File: src/rtl/hci_tcdm_bank_ctrl.sv
// Memory-side controller for one TCDM bank: grants requests to a 1-cycle SRAM,
// returns responses one cycle later and runs test-and-set as a read then a 1s write.
module hci_tcdm_bank_ctrl #(
  parameter int unsigned AW = 10,
  parameter int unsigned DW = 32,
  parameter int unsigned BW = 8,
  parameter int unsigned IW = 20
) (
  input  logic               clk_i,
  input  logic               rst_i,
  input  logic               req_i,
  output logic               gnt_o,
  input  logic [AW-1:0]      add_i,
  input  logic               wen_i,
  input  logic               ts_i,
  input  logic [DW-1:0]      data_i,
  input  logic [DW/BW-1:0]   be_i,
  input  logic [IW-1:0]      id_i,
  output logic               r_valid_o,
  output logic [DW-1:0]      r_data_o,
  output logic [IW-1:0]      r_id_o,
  output logic               mem_req_o,
  output logic               mem_we_o,
  output logic [AW-1:0]      mem_addr_o,
  output logic [DW-1:0]      mem_wdata_o,
  output logic [DW/BW-1:0]   mem_be_o,
  input  logic [DW-1:0]      mem_rdata_i
);

  typedef enum logic {IDLE, TS_WR} state_t;

  state_t          state_q, state_d;
  logic [AW-1:0]   ts_addr_q, ts_addr_d;
  logic            r_valid_q, r_valid_d;
  logic            is_read_q, is_read_d;
  logic [IW-1:0]   r_id_q, r_id_d;
  logic [DW-1:0]   r_data_q, r_data_d;
  logic            grant;

  // State register
  always_ff @(posedge clk_i) begin
    if (rst_i) state_q <= IDLE;
    else       state_q <= state_d;
  end

  // Next-state logic
  always_comb begin
    state_d = state_q;
    case (state_q)
      IDLE:    if (req_i && wen_i && ts_i) state_d = TS_WR;
      TS_WR:   state_d = IDLE;
      default: state_d = IDLE;
    endcase
  end

  // Output logic: gnt_o is kept free of any SRAM-side input
  always_comb begin
    gnt_o       = 1'b0;
    mem_req_o   = 1'b0;
    mem_we_o    = 1'b0;
    mem_addr_o  = add_i;
    mem_wdata_o = data_i;
    mem_be_o    = be_i;
    case (state_q)
      IDLE: begin
        gnt_o     = ~rst_i;
        mem_req_o = req_i & ~rst_i;
        mem_we_o  = ~wen_i;
      end
      TS_WR: begin
        mem_req_o   = ~rst_i;
        mem_we_o    = 1'b1;
        mem_addr_o  = ts_addr_q;
        mem_wdata_o = '1;
        mem_be_o    = '1;
      end
      default: ;
    endcase
  end

  assign grant = gnt_o & req_i;

  always_comb begin
    ts_addr_d = ts_addr_q;
    is_read_d = is_read_q;
    r_id_d    = r_id_q;
    r_valid_d = grant;
    if (grant) begin
      is_read_d = wen_i;
      r_id_d    = id_i;
      if (wen_i && ts_i) ts_addr_d = add_i;
    end
  end

  // Response data is taken straight from the SRAM in the response cycle and held afterwards
  always_comb begin
    r_valid_o = r_valid_q & ~rst_i;
    r_data_d  = r_data_q;
    if (r_valid_o) r_data_d = is_read_q ? mem_rdata_i : '0;
    r_data_o  = r_data_d;
    r_id_o    = r_id_q;
  end

  always_ff @(posedge clk_i) begin
    if (rst_i) begin
      r_valid_q <= 1'b0;
      r_id_q    <= '0;
      r_data_q  <= '0;
    end else begin
      r_valid_q <= r_valid_d;
      r_id_q    <= r_id_d;
      r_data_q  <= r_data_d;
    end
  end

  always_ff @(posedge clk_i) begin
    ts_addr_q <= ts_addr_d;
    is_read_q <= is_read_d;
  end

endmodule
File: config.mk
export PLATFORM = ihp-sg13g2
export DESIGN_NAME = hci_tcdm_bank_ctrl
export DESIGN_NICKNAME = d
export VERILOG_FILES = /design/src/rtl/hci_tcdm_bank_ctrl.sv
export SDC_FILE = /design/constraint.sdc
export NUM_CORES = 1
export LEC_CHECK = 0
export BUFFER_PORTS_ARGS = -buffer_cell sg13g2_buf_2
export CORE_ASPECT_RATIO = 1.25
export CORE_MARGIN = 25
export CORE_UTILIZATION = 43
export CTS_CLUSTER_DIAMETER = 200
export DETAILED_ROUTE_END_ITERATION = 8
export PLACE_DENSITY = 0.87
export SYNTH_ARGS = -nofsm -noshare
export SYNTH_HDL_FRONTEND = slang
export SYNTH_SLANG_ARGS = --single-unit
File: constraint.sdc
create_clock -name clk_i -period 1 [get_ports clk_i]
set_input_delay 0.05 -clock clk_i [delete_from_list [all_inputs] [get_ports clk_i]]
set_output_delay 0.05 -clock clk_i [all_outputs]
set_load 0.005 [all_outputs]
; Word-level counts from Yosys, hierarchy flattened
; Cells that the tools add are included.
[classes]
n_bitwise = 6
n_mux = 10
reduce_logical = 4
[ops]
columns = operator, count
row1 = 32-bit two-way mux, 3
row2 = 10-bit two-way mux, 1
row3 = 1-bit one-hot mux with 2 select lines, 3
row4 = 4-bit two-way mux, 1
row5 = 1-bit AND, 3
row6 = 1-bit logical AND, 3
row7 = 1-bit inverter, 3
row8 = 1-bit two-way mux, 2
row9 = 2-bit AND reduction, 1
[word_totals]
ff_bits = 65
in_bits = 103
output_inout_bits = 102

; Logic depth before layout (Yosys ltp)
; Gate-level depths: netlist of the first run.
[logic_depth]
word_depth = 4
depth_mapped = 6
depth_no_buf = 3

; Least setup slack after synthesis of the first run
; OpenSTA, ideal clock, no wires.
[synth_timing]
path_kind = register to register
startpoint = register state_q
endpoint = register ts_addr_q[0]
path_buffers = 1
setup_slack_ps = 181
synth_period_minus_slack_ps = 819
setup_time_ps = 118
stages_incl_launch_ff = 5
required_ps = 882
arrival_time_ps = 701
path_cell_list = dfrbpq_1 -> nor2_2 -> nand4_1 -> buf_4 -> mux2_1
[synth_via]
elab_chain_len = 3
[synth_rtl]
columns = element, line
row1 = start: declaration, 32  ; state_t state_q, state_d;
row2 = start signal: assignment, 43  ; else state_q <= state_d;
row3 = 1-bit two-way mux, 64  ; case (state_q)
row4 = via gnt_o, 12  ; output logic gnt_o,
row5 = 1-bit AND, 81  ; assign grant = gnt_o & req_i;
row6 = 2-bit AND reduction (no line), -
row7 = end signal: assignment, 117  ; ts_addr_q <= ts_addr_d;
row8 = end: declaration, 33  ; logic [AW-1:0] ts_addr_q, ts_addr_d;
; The timed path passes the listed nets, and every way through them passes these cells.
; A chain may end at the register's enable or synchronous reset.

; Final worst setup path of the first run
[layout_timing]
startpoint = register is_read_q
endpoint = output port r_data_o[15]
[layout_via]
elab_chain_len = 2
[layout_rtl]
columns = element, line
row1 = start: declaration, 35  ; logic is_read_q, is_read_d;
row2 = start signal: assignment, 118  ; is_read_q <= is_read_d;
row3 = 32-bit two-way mux (2 in a row), 99  ; if (r_valid_o) r_data_d = is_read_q ? mem_rdata_i : '0;
row4 = end: declaration, 20  ; output logic [DW-1:0] r_data_o,
; Every way passes these cells.

==> results.md, run 1 <==
- Drt total wl: 23700 µm
- Simple-gate portion of the synthesized area: 25.2%
- Period Utilization, post-route: 114%
- Rows: 35
- VDD IR max: 0.00836 V
- Final setup viols: 55
- Worst-Margin Slew: 0.208 ns
- Clock transition at path regs: 0.03 ns
- Violated checks: fanout limit, setup timing
- DIE WIDTH: 159 µm
- Synth area leaders: dfrbpq_1 (49%), mux2_1 (12%), nand2_1 (7.2%)
- Most common cell after layout, fill and taps aside: buf_2
- Placer's final routability congestion estimate: 0.630
- Most frequent cells in the layout: buf_2 (215), tiehi (65), dlygate4sd3_1 (64)
- Fin. Hold Viols: 0
- Yosys cell types: 19
- Tap cell count: 0
- Die H: 187 µm
- Worst-Skew Late Latency: 0.33 ns
- IO Port Bufs: 204
- Count of state elements after synthesis: 65
- CP endpoint kind: output pin
- Dpl hpwl: 15900 µm
- Leakage: 314 nW
- Multiplexer share of the synthesized area: 11.6%
- Slew HR: 91.7%
- Outcome: finished with violations
- GRT Total Usage: 10.2%
- # fillers: 506
- Nets: 897
- Cells after Synth: 400
- Max-fanout violation count: 1
- Antenna Violating Nets Remaining: 0
- CTS tree: built
- Post-synthesis sequential area ratio: 49.5%
- IO Pins: 205
- CTS buffer count: 17
- CTS H-tree lvls: 4
- Data arrival, critical path: 1.09 ns
- Main combinational cell family by area after synthesis: simple AND/OR/NAND/NOR gates
- Max Freq: 880 MHz
- Mean Syn Cell Area: 16.1 µm²
- Final Critical Period: 1.14 ns
- DR vias: 4298
- DRT iter0 DRCs: 255
- CTS max path bufs: 2
- Ant. Diodes: 0
- Share of cells above drive strength 1: 34.8%
- Starting density of the core: 44.6%
- Worst setup SP type: flop
- Yosys Warn Count: 1
- Worst Hold Slack: 0.0358 ns
- Crit path required time: 0.95 ns
- Via/cell ratio: 5.33
- FF+latch area: 0.00319 mm²
- Cell taking the most area after synthesis: dfrbpq_1
- Router iterations before antenna repair: 5
- Root Driver: buf_4
- Multi-input logic area: 0.00297 mm²
- Core ar.: 0.0144 mm²
- XOR/XNOR share of the synthesized area: 0%
- Yosys top cell area share: 49.5%
- Post-route setup slack: -0.137 ns
- Largest net degree at the start of global routing: 17
- Setup CP Type: flop to output pin
- Worst Hold Class: input pin to flop
- PD cells: 625 mW/mm²
- Dpl ws: 0.0864 ns
- GRT Residual Overflow: 0
- P&R area growth vs syn: 79.5%
- CTS sink count: 65
- Area fraction in compound gates after synthesis: 9.02%
- Synthesized cell area: 0.00643 mm²
- Initial antenna violation count: 0
- First-pass GRT wire length: 33100 µm
- RSZ-0062 raised after global routing: true
- Worst Path Max Fanout: 6
- Full die area: 0.0298 mm²
- Drt drc: 0
- Final-report max-slew violation count: 0
- MaxCap Viol Count: 0
- Post-DR wirelength/cell: 29.3 µm
- Worst clock skew: 0.00470 ns
- Vias in the first global route: 4329
## critical path, cell delays in order, from the launching register on
cell	delay [ns]
dfrbpq_2	0.22
buf_8	0.10
buf_1	0.11
nand2_1	0.11
o21ai_1	0.12
buf_2	0.11
## cell type report
class | instances | share of cell area [%]
Clock buffer | 17 | 3.39
Clock inverter | 15 | 0.707
Inverter | 3 | 0.141
Multi-Input combinational cell | 296 | 25.7
Sequential cell | 65 | 27.6
Tie cell | 65 | 4.08
Timing Repair Buffer | 346 | 38.3
## routing by layer
metal	share of wire [%]	wire, µm	GRT usage (%)
Metal3	41	9820	15.1
Metal5	0	0	0
Metal4	3.6	849	0.124
Metal2	55	13000	27.0
## stage by stage
step                      TNS [ns]  utilization (%)  total power, mW  instances  instance area, µm²
after floorplan                  0                -             4.31        464                6900
after global placement           0             62.4             4.78        694                8990
after detailed placement         0             62.4             4.82        694                8990
after CTS                    -3.20             76.8             7.12        800               11100
after global routing         -9.33             80.1             7.48        807               11600
final                        -4.16             80.1             7.22        807               11600
## kinds of logic (layout without fill, tap and decap cells)
| kind of cell | after synthesis | count (layout) |
|---|---|---|
| and+or+nand+nor | 191 | 191 |
| DFF | 65 | 65 |
| AOI/OAI and AO/OA | 64 | 64 |
| muxes | 41 | 41 |
| buffers and inverters | 38 | 381 |
| other | 1 | 65 |
## state kept, by name, summed over array words and instances (netlist names)
name       count
ts_addr_q     10
r_valid_q      1
r_data_q      32
is_read_q      1
state_q        1
r_id_o        20
## path summary, 6_finish.rpt
check                                  to  slack [ns]              startpoint  cells past startpoint
hold / removal    r_id_o[13]$_SDFFE_PP0P_        0.04                   rst_i                      3
setup / recovery             r_data_o[15]       -0.14     is_read_q$_DFFE_PP_                      5
hold reg to reg    r_data_q[1]$_SDFF_PP0_        0.32  r_data_q[1]$_SDFF_PP0_                      2
setup reg to reg  r_data_q[15]$_SDFF_PP0_        0.07    r_valid_q$_SDFF_PP0_                      6
## Yosys cell counts (all sizes together)
cell type and count:
dfrbpq 65, nand2 65, mux2 41, or2 36, buf 35, nand2b 34
a21oi 32, nand3 32, o21ai 32, nor2b 20, inv 3, nor2 3
nand4 1, tiehi 1
## what timing repair did
action,CTS,global route
setup endpoints to repair,77,96
gates resized for setup,58,45
setup buffers,10,11
pin swaps,46,25
hold buffers,64,0
endpoints found under the hold margin,64,0
## report_power, final
part           switching [mW]  internal [mW]
Sequential             0.0805           3.77
Clock                   0.790           1.25
Combinational           0.539          0.793
Note: power is estimated with default switching activity, not from simulation.
==> run 2: changes to the inputs <==
--- a/config.mk
+++ b/config.mk
@@ -12,6 +12,7 @@
 export CTS_CLUSTER_DIAMETER = 200
 export DETAILED_ROUTE_END_ITERATION = 8
 export PLACE_DENSITY = 0.87
+export REMOVE_ABC_BUFFERS = 1
 export SYNTH_ARGS = -nofsm -noshare
 export SYNTH_HDL_FRONTEND = slang
 export SYNTH_SLANG_ARGS = --single-unit
==> results.md, run 2 (same netlist as run 1, synthesis figures left out) <==
- Outcome: finished with violations (unchanged)
- Violated checks: fanout limit, setup timing (unchanged)
- Largest net degree at the start of global routing: 17 (unchanged)
- Max Freq: 897 MHz (was 880 MHz)
- Worst-Margin Slew: 0.190 ns (was 0.208 ns)
- Drt drc: 0 (unchanged)
- Share of cells above drive strength 1: 35.3% (was 34.8%)
- Crit path cell chain: buf_8 -> buf_2 -> buf_2 -> nand2_2 -> o21ai_1 -> buf_2 (was buf_8 -> buf_1 -> nand2_1 -> o21ai_1 -> buf_2)
- Placer's final routability congestion estimate: 0.632 (was 0.630)
- DR vias: 4193 (was 4298)
- Clock transition at path regs: 0.03 ns (about the same)
- Nets: 894 (was 897)
- Worst clock skew: 0.00758 ns (was 0.00470 ns)
- Vias in the first global route: 4189 (was 4329)
- # fillers: 518 (was 506)
- Router iterations before antenna repair: 4 (was 5)
- VDD IR max: 0.00807 V (was 0.00836 V)
- Ant. Diodes: 0 (unchanged)
- Worst Hold Class: input pin to flop (unchanged)
- Placed cell count: 690 (was 694)
- Final-report max-slew violation count: 0 (unchanged)
- Most frequent cells in the layout: buf_2 (218), tiehi (65), dlygate4sd3_1 (64) (was buf_2 (215), tiehi (65), dlygate4sd3_1 (64))
- Crit path required time: 0.95 ns (about the same)
- Placed Area: 0.00896 mm² (was 0.00899 mm²)
- Starting density of the core: 44.6% (unchanged)
- Post-DR wirelength/cell: 27.7 µm (was 29.3 µm)
- Slew HR: 92.4% (was 91.7%)
- Fin. Hold Viols: 0 (unchanged)
- Antenna Violating Nets Remaining: 0 (unchanged)
- Via/cell ratio: 5.22 (was 5.33)
- RSZ-0062 raised after global routing: true (unchanged)
- Most common cell on crit path: buf_2
- Final setup viols: 39 (was 55)
- Top Family by Delay on Critical Path: buffers and inverters (unchanged)
- Dpl ws: 0.0630 ns (was 0.0864 ns)
- GRT Total Usage: 9.50% (was 10.2%)
- Rows: 35 (unchanged)
- Worst setup SP type: flop (unchanged)
- MaxCap Viol Count: 0 (unchanged)
- Final non-filler cell total: 804 (was 807)
- Worst-Skew Late Latency: 0.33 ns (about the same)
- CP max stage delay: 0.23 ns (was 0.22 ns)
- Post-route setup slack: -0.115 ns (was -0.137 ns)
- Most common cell after layout, fill and taps aside: buf_2 (unchanged)
- CTS tree: built (unchanged)
- First-pass GRT wire length: 31200 µm (was 33100 µm)
- Max-fanout violation count: 1 (unchanged)
- Full die area: 0.0298 mm² (unchanged)
- Max FFs per register: 32 (unchanged)
- P&R area growth vs syn: 76.1% (was 79.5%)
- Worst Path Max Fanout: 5 (was 6)
- CP endpoint kind: output pin (unchanged)
- Die H: 187 µm (unchanged)
- CTS H-tree lvls: 4 (unchanged)
- Setup CP Type: flop to output pin (unchanged)
- Root Driver: buf_4 (unchanged)
- CTS max path bufs: 2 (unchanged)
- Drt total wl: 22300 µm (was 23700 µm)
- Tap cell count: 0 (unchanged)
- Final Cell Area: 0.0113 mm² (was 0.0116 mm²)
- Data arrival, critical path: 1.07 ns (was 1.09 ns)
- Register bank with the most flops: r_data_q (unchanged)
- Leakage: 321 nW (was 314 nW)
- Core ar.: 0.0144 mm² (unchanged)
- IO Pins: 205 (unchanged)
- Total power draw: 7.22 mW (about the same)
- DIE WIDTH: 159 µm (unchanged)
- Dpl hpwl: 15500 µm (was 15900 µm)
- CTS sink count: 65 (unchanged)
- Initial antenna violation count: 0 (unchanged)
- GRT Residual Overflow: 0 (unchanged)
- PD cells: 637 mW/mm² (was 625 mW/mm²)
- CTS buffer count: 17 (unchanged)
- IO Port Bufs: 204 (unchanged)
- Period Utilization, post-route: 112% (was 114%)
- CP max stage cell: dfrbpq_2 (unchanged)
- DRT iter0 DRCs: 321 (was 255)
- Final Critical Period: 1.12 ns (was 1.14 ns)
- Buf+Inv Stages, Crit Path: 4 (was 3)
==> run 2: cell type report <==
type	instances	area (µm²)	area share [%]
tie	65	472	4.16
clock inverter	15	81.6	0.721
sequential	65	3190	28.2
inverter	3	16.3	0.144
clock buffer	17	392	3.46
timing repair buffer	343	4190	37.0
multi-input combinational	296	2990	26.4
==> run 2: final timing paths <==
kind,end,cells after the start,slack (ns),start
max,r_data_o[19],6,-0.12,is_read_q$_DFFE_PP_
min reg2reg,r_data_q[29]$_SDFF_PP0_,2,0.31,r_data_q[29]$_SDFF_PP0_
min,r_id_o[6]$_SDFFE_PP0P_,3,0.03,rst_i
max reg2reg,ts_addr_q[6]$_DFFE_PP_,5,0.03,state_q$_SDFF_PP0_
==> run 2: through the flow <==
stage               hold slack [ns]  setup TNS, ns  utilization (%)
finish                       0.0267          -1.73             78.6
detailed placement            0.243              0             62.1
global route                 0.0198          -5.98             78.6
CTS                          0.0217          -3.54             75.9
floorplan                     0.103         -51.16                -
global placement              0.240              0             62.1
==> run 2: repair_timing <==
| action | CTS | global route |
|---|---|---|
| gates resized for setup | 55 | 42 |
| pin swaps | 40 | 22 |
| hold buffers | 64 | 0 |
| setup endpoints to repair | 79 | 93 |
| cloned | 0 | 0 |
| setup buffers | 4 | 15 |
| endpoints found under the hold margin | 63 | 0 |
==> run 2: where the power goes <==
group          total [mW]  internal (mW)  switching, mW
Combinational        1.34          0.807          0.532
Clock                2.02           1.25          0.774
Sequential           3.85           3.77         0.0833
==> run 2: worst min-delay path, stage by stage <==
cell     delay [ns]
buf_2          0.11
nor2b_1        0.06
mux2_1         0.11
==> run 2: layer usage <==
metal / global-route usage [%] / wire length (µm) / vias to the layer above
Metal1: - / - / 2111
Metal2: 23.4 / 11300 / 1933
Metal3: 15.5 / 10000 / 149
Metal4: 0.0619 / 962 / 0
Metal5: 0 / 0 / -
==> run 3: changes to the inputs <==
--- a/config.mk
+++ b/config.mk
@@ -12,6 +12,7 @@
 export CTS_CLUSTER_DIAMETER = 200
 export DETAILED_ROUTE_END_ITERATION = 8
 export PLACE_DENSITY = 0.87
+export RECOVER_POWER = 100
 export REMOVE_ABC_BUFFERS = 1
 export SYNTH_ARGS = -nofsm -noshare
 export SYNTH_HDL_FRONTEND = slang
==> results.md, run 3 (same netlist as run 1, synthesis figures left out) <==
- Leakage: 319 nW (was 321 nW)
- Sw power: 1.39 mW (about the same)
- Period Utilization, post-route: 112% (about the same)
- Most frequent cells in the layout: buf_2 (198), tiehi (65), dlygate4sd3_1 (64) (was buf_2 (218), tiehi (65), dlygate4sd3_1 (64))
- P&R area growth vs syn: 75.5% (was 76.1%)
- Ant. Diodes: 0 (unchanged)
- DRT iter0 DRCs: 279 (was 321)
- MaxCap Viol Count: 0 (unchanged)
- Full die area: 0.0298 mm² (unchanged)
- Placed Area: 0.00896 mm² (unchanged)
- CTS buffer count: 17 (unchanged)
- PD cells: 638 mW/mm² (was 637 mW/mm²)
- Die H: 187 µm (unchanged)
- Clock transition at path regs: 0.03 ns (about the same)
- Post-route setup slack: -0.115 ns (about the same)
- Worst clock skew: 0.00666 ns (was 0.00758 ns)
- Data arrival, critical path: 1.07 ns (about the same)
- Post-layout util: 78.4% (was 78.6%)
- RSZ-0062 raised after global routing: true (unchanged)
- Violated checks: fanout limit, setup timing (unchanged)
- Tap cell count: 0 (unchanged)
- Via/cell ratio: 5.21 (was 5.22)
- VDD IR max: 0.00807 V (about the same)
- Core ar.: 0.0144 mm² (unchanged)
- Worst Hold Slack: 0.0260 ns (was 0.0267 ns)
- Register bank with the most flops: r_data_q (unchanged)
- Max FFs per register: 32 (unchanged)
- Final Critical Period: 1.12 ns (about the same)
- Net switching fraction of the power: 19.3% (about the same)
- Fin. Hold Viols: 0 (unchanged)
- Worst Hold Launch: rst_i (unchanged)
- Drt drc: 0 (unchanged)
- FF-to-FF Start: state_q$_SDFF_PP0_ (unchanged)
- Root Driver: buf_4 (unchanged)
- Sequential share of power: 53.5% (was 53.4%)
- Max Freq: 896 MHz (was 897 MHz)
- Outcome: finished with violations (unchanged)
- Post-DR wirelength/cell: 27.8 µm (was 27.7 µm)
- Share of cells above drive strength 1: 32.8% (was 35.3%)
- Dpl hpwl: 15500 µm (unchanged)
- GRT Residual Overflow: 0 (unchanged)
- IO Pins: 205 (unchanged)
- CTS tree: built (unchanged)
- Top Family by Delay on Critical Path: buffers and inverters (unchanged)
- Antenna Violating Nets Remaining: 0 (unchanged)
- CTS max path bufs: 2 (unchanged)
- # fillers: 536 (was 518)
- Starting density of the core: 44.6% (unchanged)
- Clock power frac: 28.1% (was 28.0%)
- Placer's final routability congestion estimate: 0.632 (unchanged)
- Final-report max-slew violation count: 0 (unchanged)
- Drt total wl: 22300 µm (about the same)
- DR vias: 4189 (was 4193)
- Internal power: 5.81 mW (was 5.83 mW)
- Worst-Skew Late Latency: 0.33 ns (about the same)
- Router iterations before antenna repair: 5 (was 4)
- Most common cell after layout, fill and taps aside: buf_2 (unchanged)
- Rows: 35 (unchanged)
- Logic pwr share: 18.4% (was 18.6%)
- Worst Hold Class: input pin to flop (unchanged)
- Critical path launch point: is_read_q$_DFFE_PP_ (unchanged)
- CTS sink count: 65 (unchanged)
- GRT Total Usage: 9.50% (unchanged)
- Setup CP Type: flop to output pin (unchanged)
- CP max stage cell: dfrbpq_2 (unchanged)
- Initial antenna violation count: 0 (unchanged)
- Max-fanout violation count: 1 (unchanged)
- Worst-Margin Slew: 0.189 ns (was 0.190 ns)
- Final setup viols: 41 (was 39)
- CP endpoint kind: output pin (unchanged)
- Worst setup SP type: flop (unchanged)
- Nets: 894 (unchanged)
- Largest net degree at the start of global routing: 17 (unchanged)
- Vias in the first global route: 4189 (unchanged)
- Worst Path Max Fanout: 5 (unchanged)
- Buf+Inv Stages, Crit Path: 4 (unchanged)
- First-pass GRT wire length: 31200 µm (unchanged)
- Setup TNS: -1.76 ns (was -1.73 ns)
- DIE WIDTH: 159 µm (unchanged)
- Crit path cell chain: buf_8 -> buf_2 -> buf_2 -> nand2_2 -> o21ai_1 -> buf_2 (unchanged)
- Slew HR: 92.5% (was 92.4%)
- Crit path required time: 0.95 ns (about the same)
- IO Port Bufs: 204 (unchanged)
- CP max stage delay: 0.23 ns (about the same)
- Final Cell Area: 0.0113 mm² (about the same)
- CTS H-tree lvls: 4 (unchanged)
- Most common cell on crit path: buf_2 (unchanged)
## run 3: cell count changes in the layout (fill, tap and decap cells not counted)
cell and change:
buf_1 +20, buf_2 -20
## run 3: what timing repair did
| item | CTS | global route |
|---|---|---|
| setup endpoints to repair | 79 | 93 |
| gates resized for setup | 55 | 42 |
| hold buffers | 64 | 0 |
| hold endpoints to repair | 63 | 0 |
| pin swaps | 40 | 22 |
| setup buffers | 4 | 15 |
## run 3: power by group through the flow
stage	Clock [mW]	Combinational (mW)	Sequential, mW
after floorplan	0	0.367	3.91
after CTS	2.07	1.17	3.85
after detailed placement	0	0.931	3.88
after global routing	2.19	1.43	3.86
after global placement	0	0.899	3.87
final	2.02	1.33	3.85
## run 3: cell type report
class / count / area (µm²) / area share, %
Multi-Input combinational cell: 296 / 2990 / 26.5
Timing Repair Buffer: 343 / 4150 / 36.8
Sequential cell: 65 / 3190 / 28.2
Tie cell: 65 / 472 / 4.18
Inverter: 3 / 16.3 / 0.145
Clock buffer: 17 / 392 / 3.47
Clock inverter: 15 / 81.6 / 0.723
## run 3: worst register-to-register path, delay by kind of cell (launching register included)
family        cells  stage delay (ns)
flops             1             0.20
buf+inv           2             0.25
simple gates      2             0.25
mux               1             0.14
## run 3: path summary, 6_finish.rpt
path | end | slack [ns] | depth (start not counted)
setup / recovery | r_data_o[19] | -0.12 | 6
hold / removal | r_id_o[6]$_SDFFE_PP0P_ | 0.03 | 3
setup reg to reg | ts_addr_q[6]$_DFFE_PP_ | 0.03 | 5
hold reg to reg | r_data_q[29]$_SDFF_PP0_ | 0.31 | 2
## run 3: through the flow
| step | worst slack [ns] | cells | power (mW) |
|---|---|---|---|
| 6_report | -0.115 | 804 | 7.20 |
| 5_1_grt | -0.189 | 804 | 7.48 |
| 4_1_cts | -0.131 | 789 | 7.08 |
| 3_5_place_dp | 0.0630 | 690 | 4.81 |
| 3_3_place_gp | 0.108 | 690 | 4.77 |
| 2_1_floorplan | -1.10 | 429 | 4.27 |
## run 3: per-layer routing
| metal | wire length (µm) | GRT usage (%) | vias to the layer above |
|---|---|---|---|
| Metal5 | 8 | 0 | - |
| Metal4 | 899 | 0.0619 | 4 |
| Metal3 | 10100 | 15.5 | 148 |
| Metal2 | 11400 | 23.4 | 1927 |
| Metal1 | - | - | 2110 |
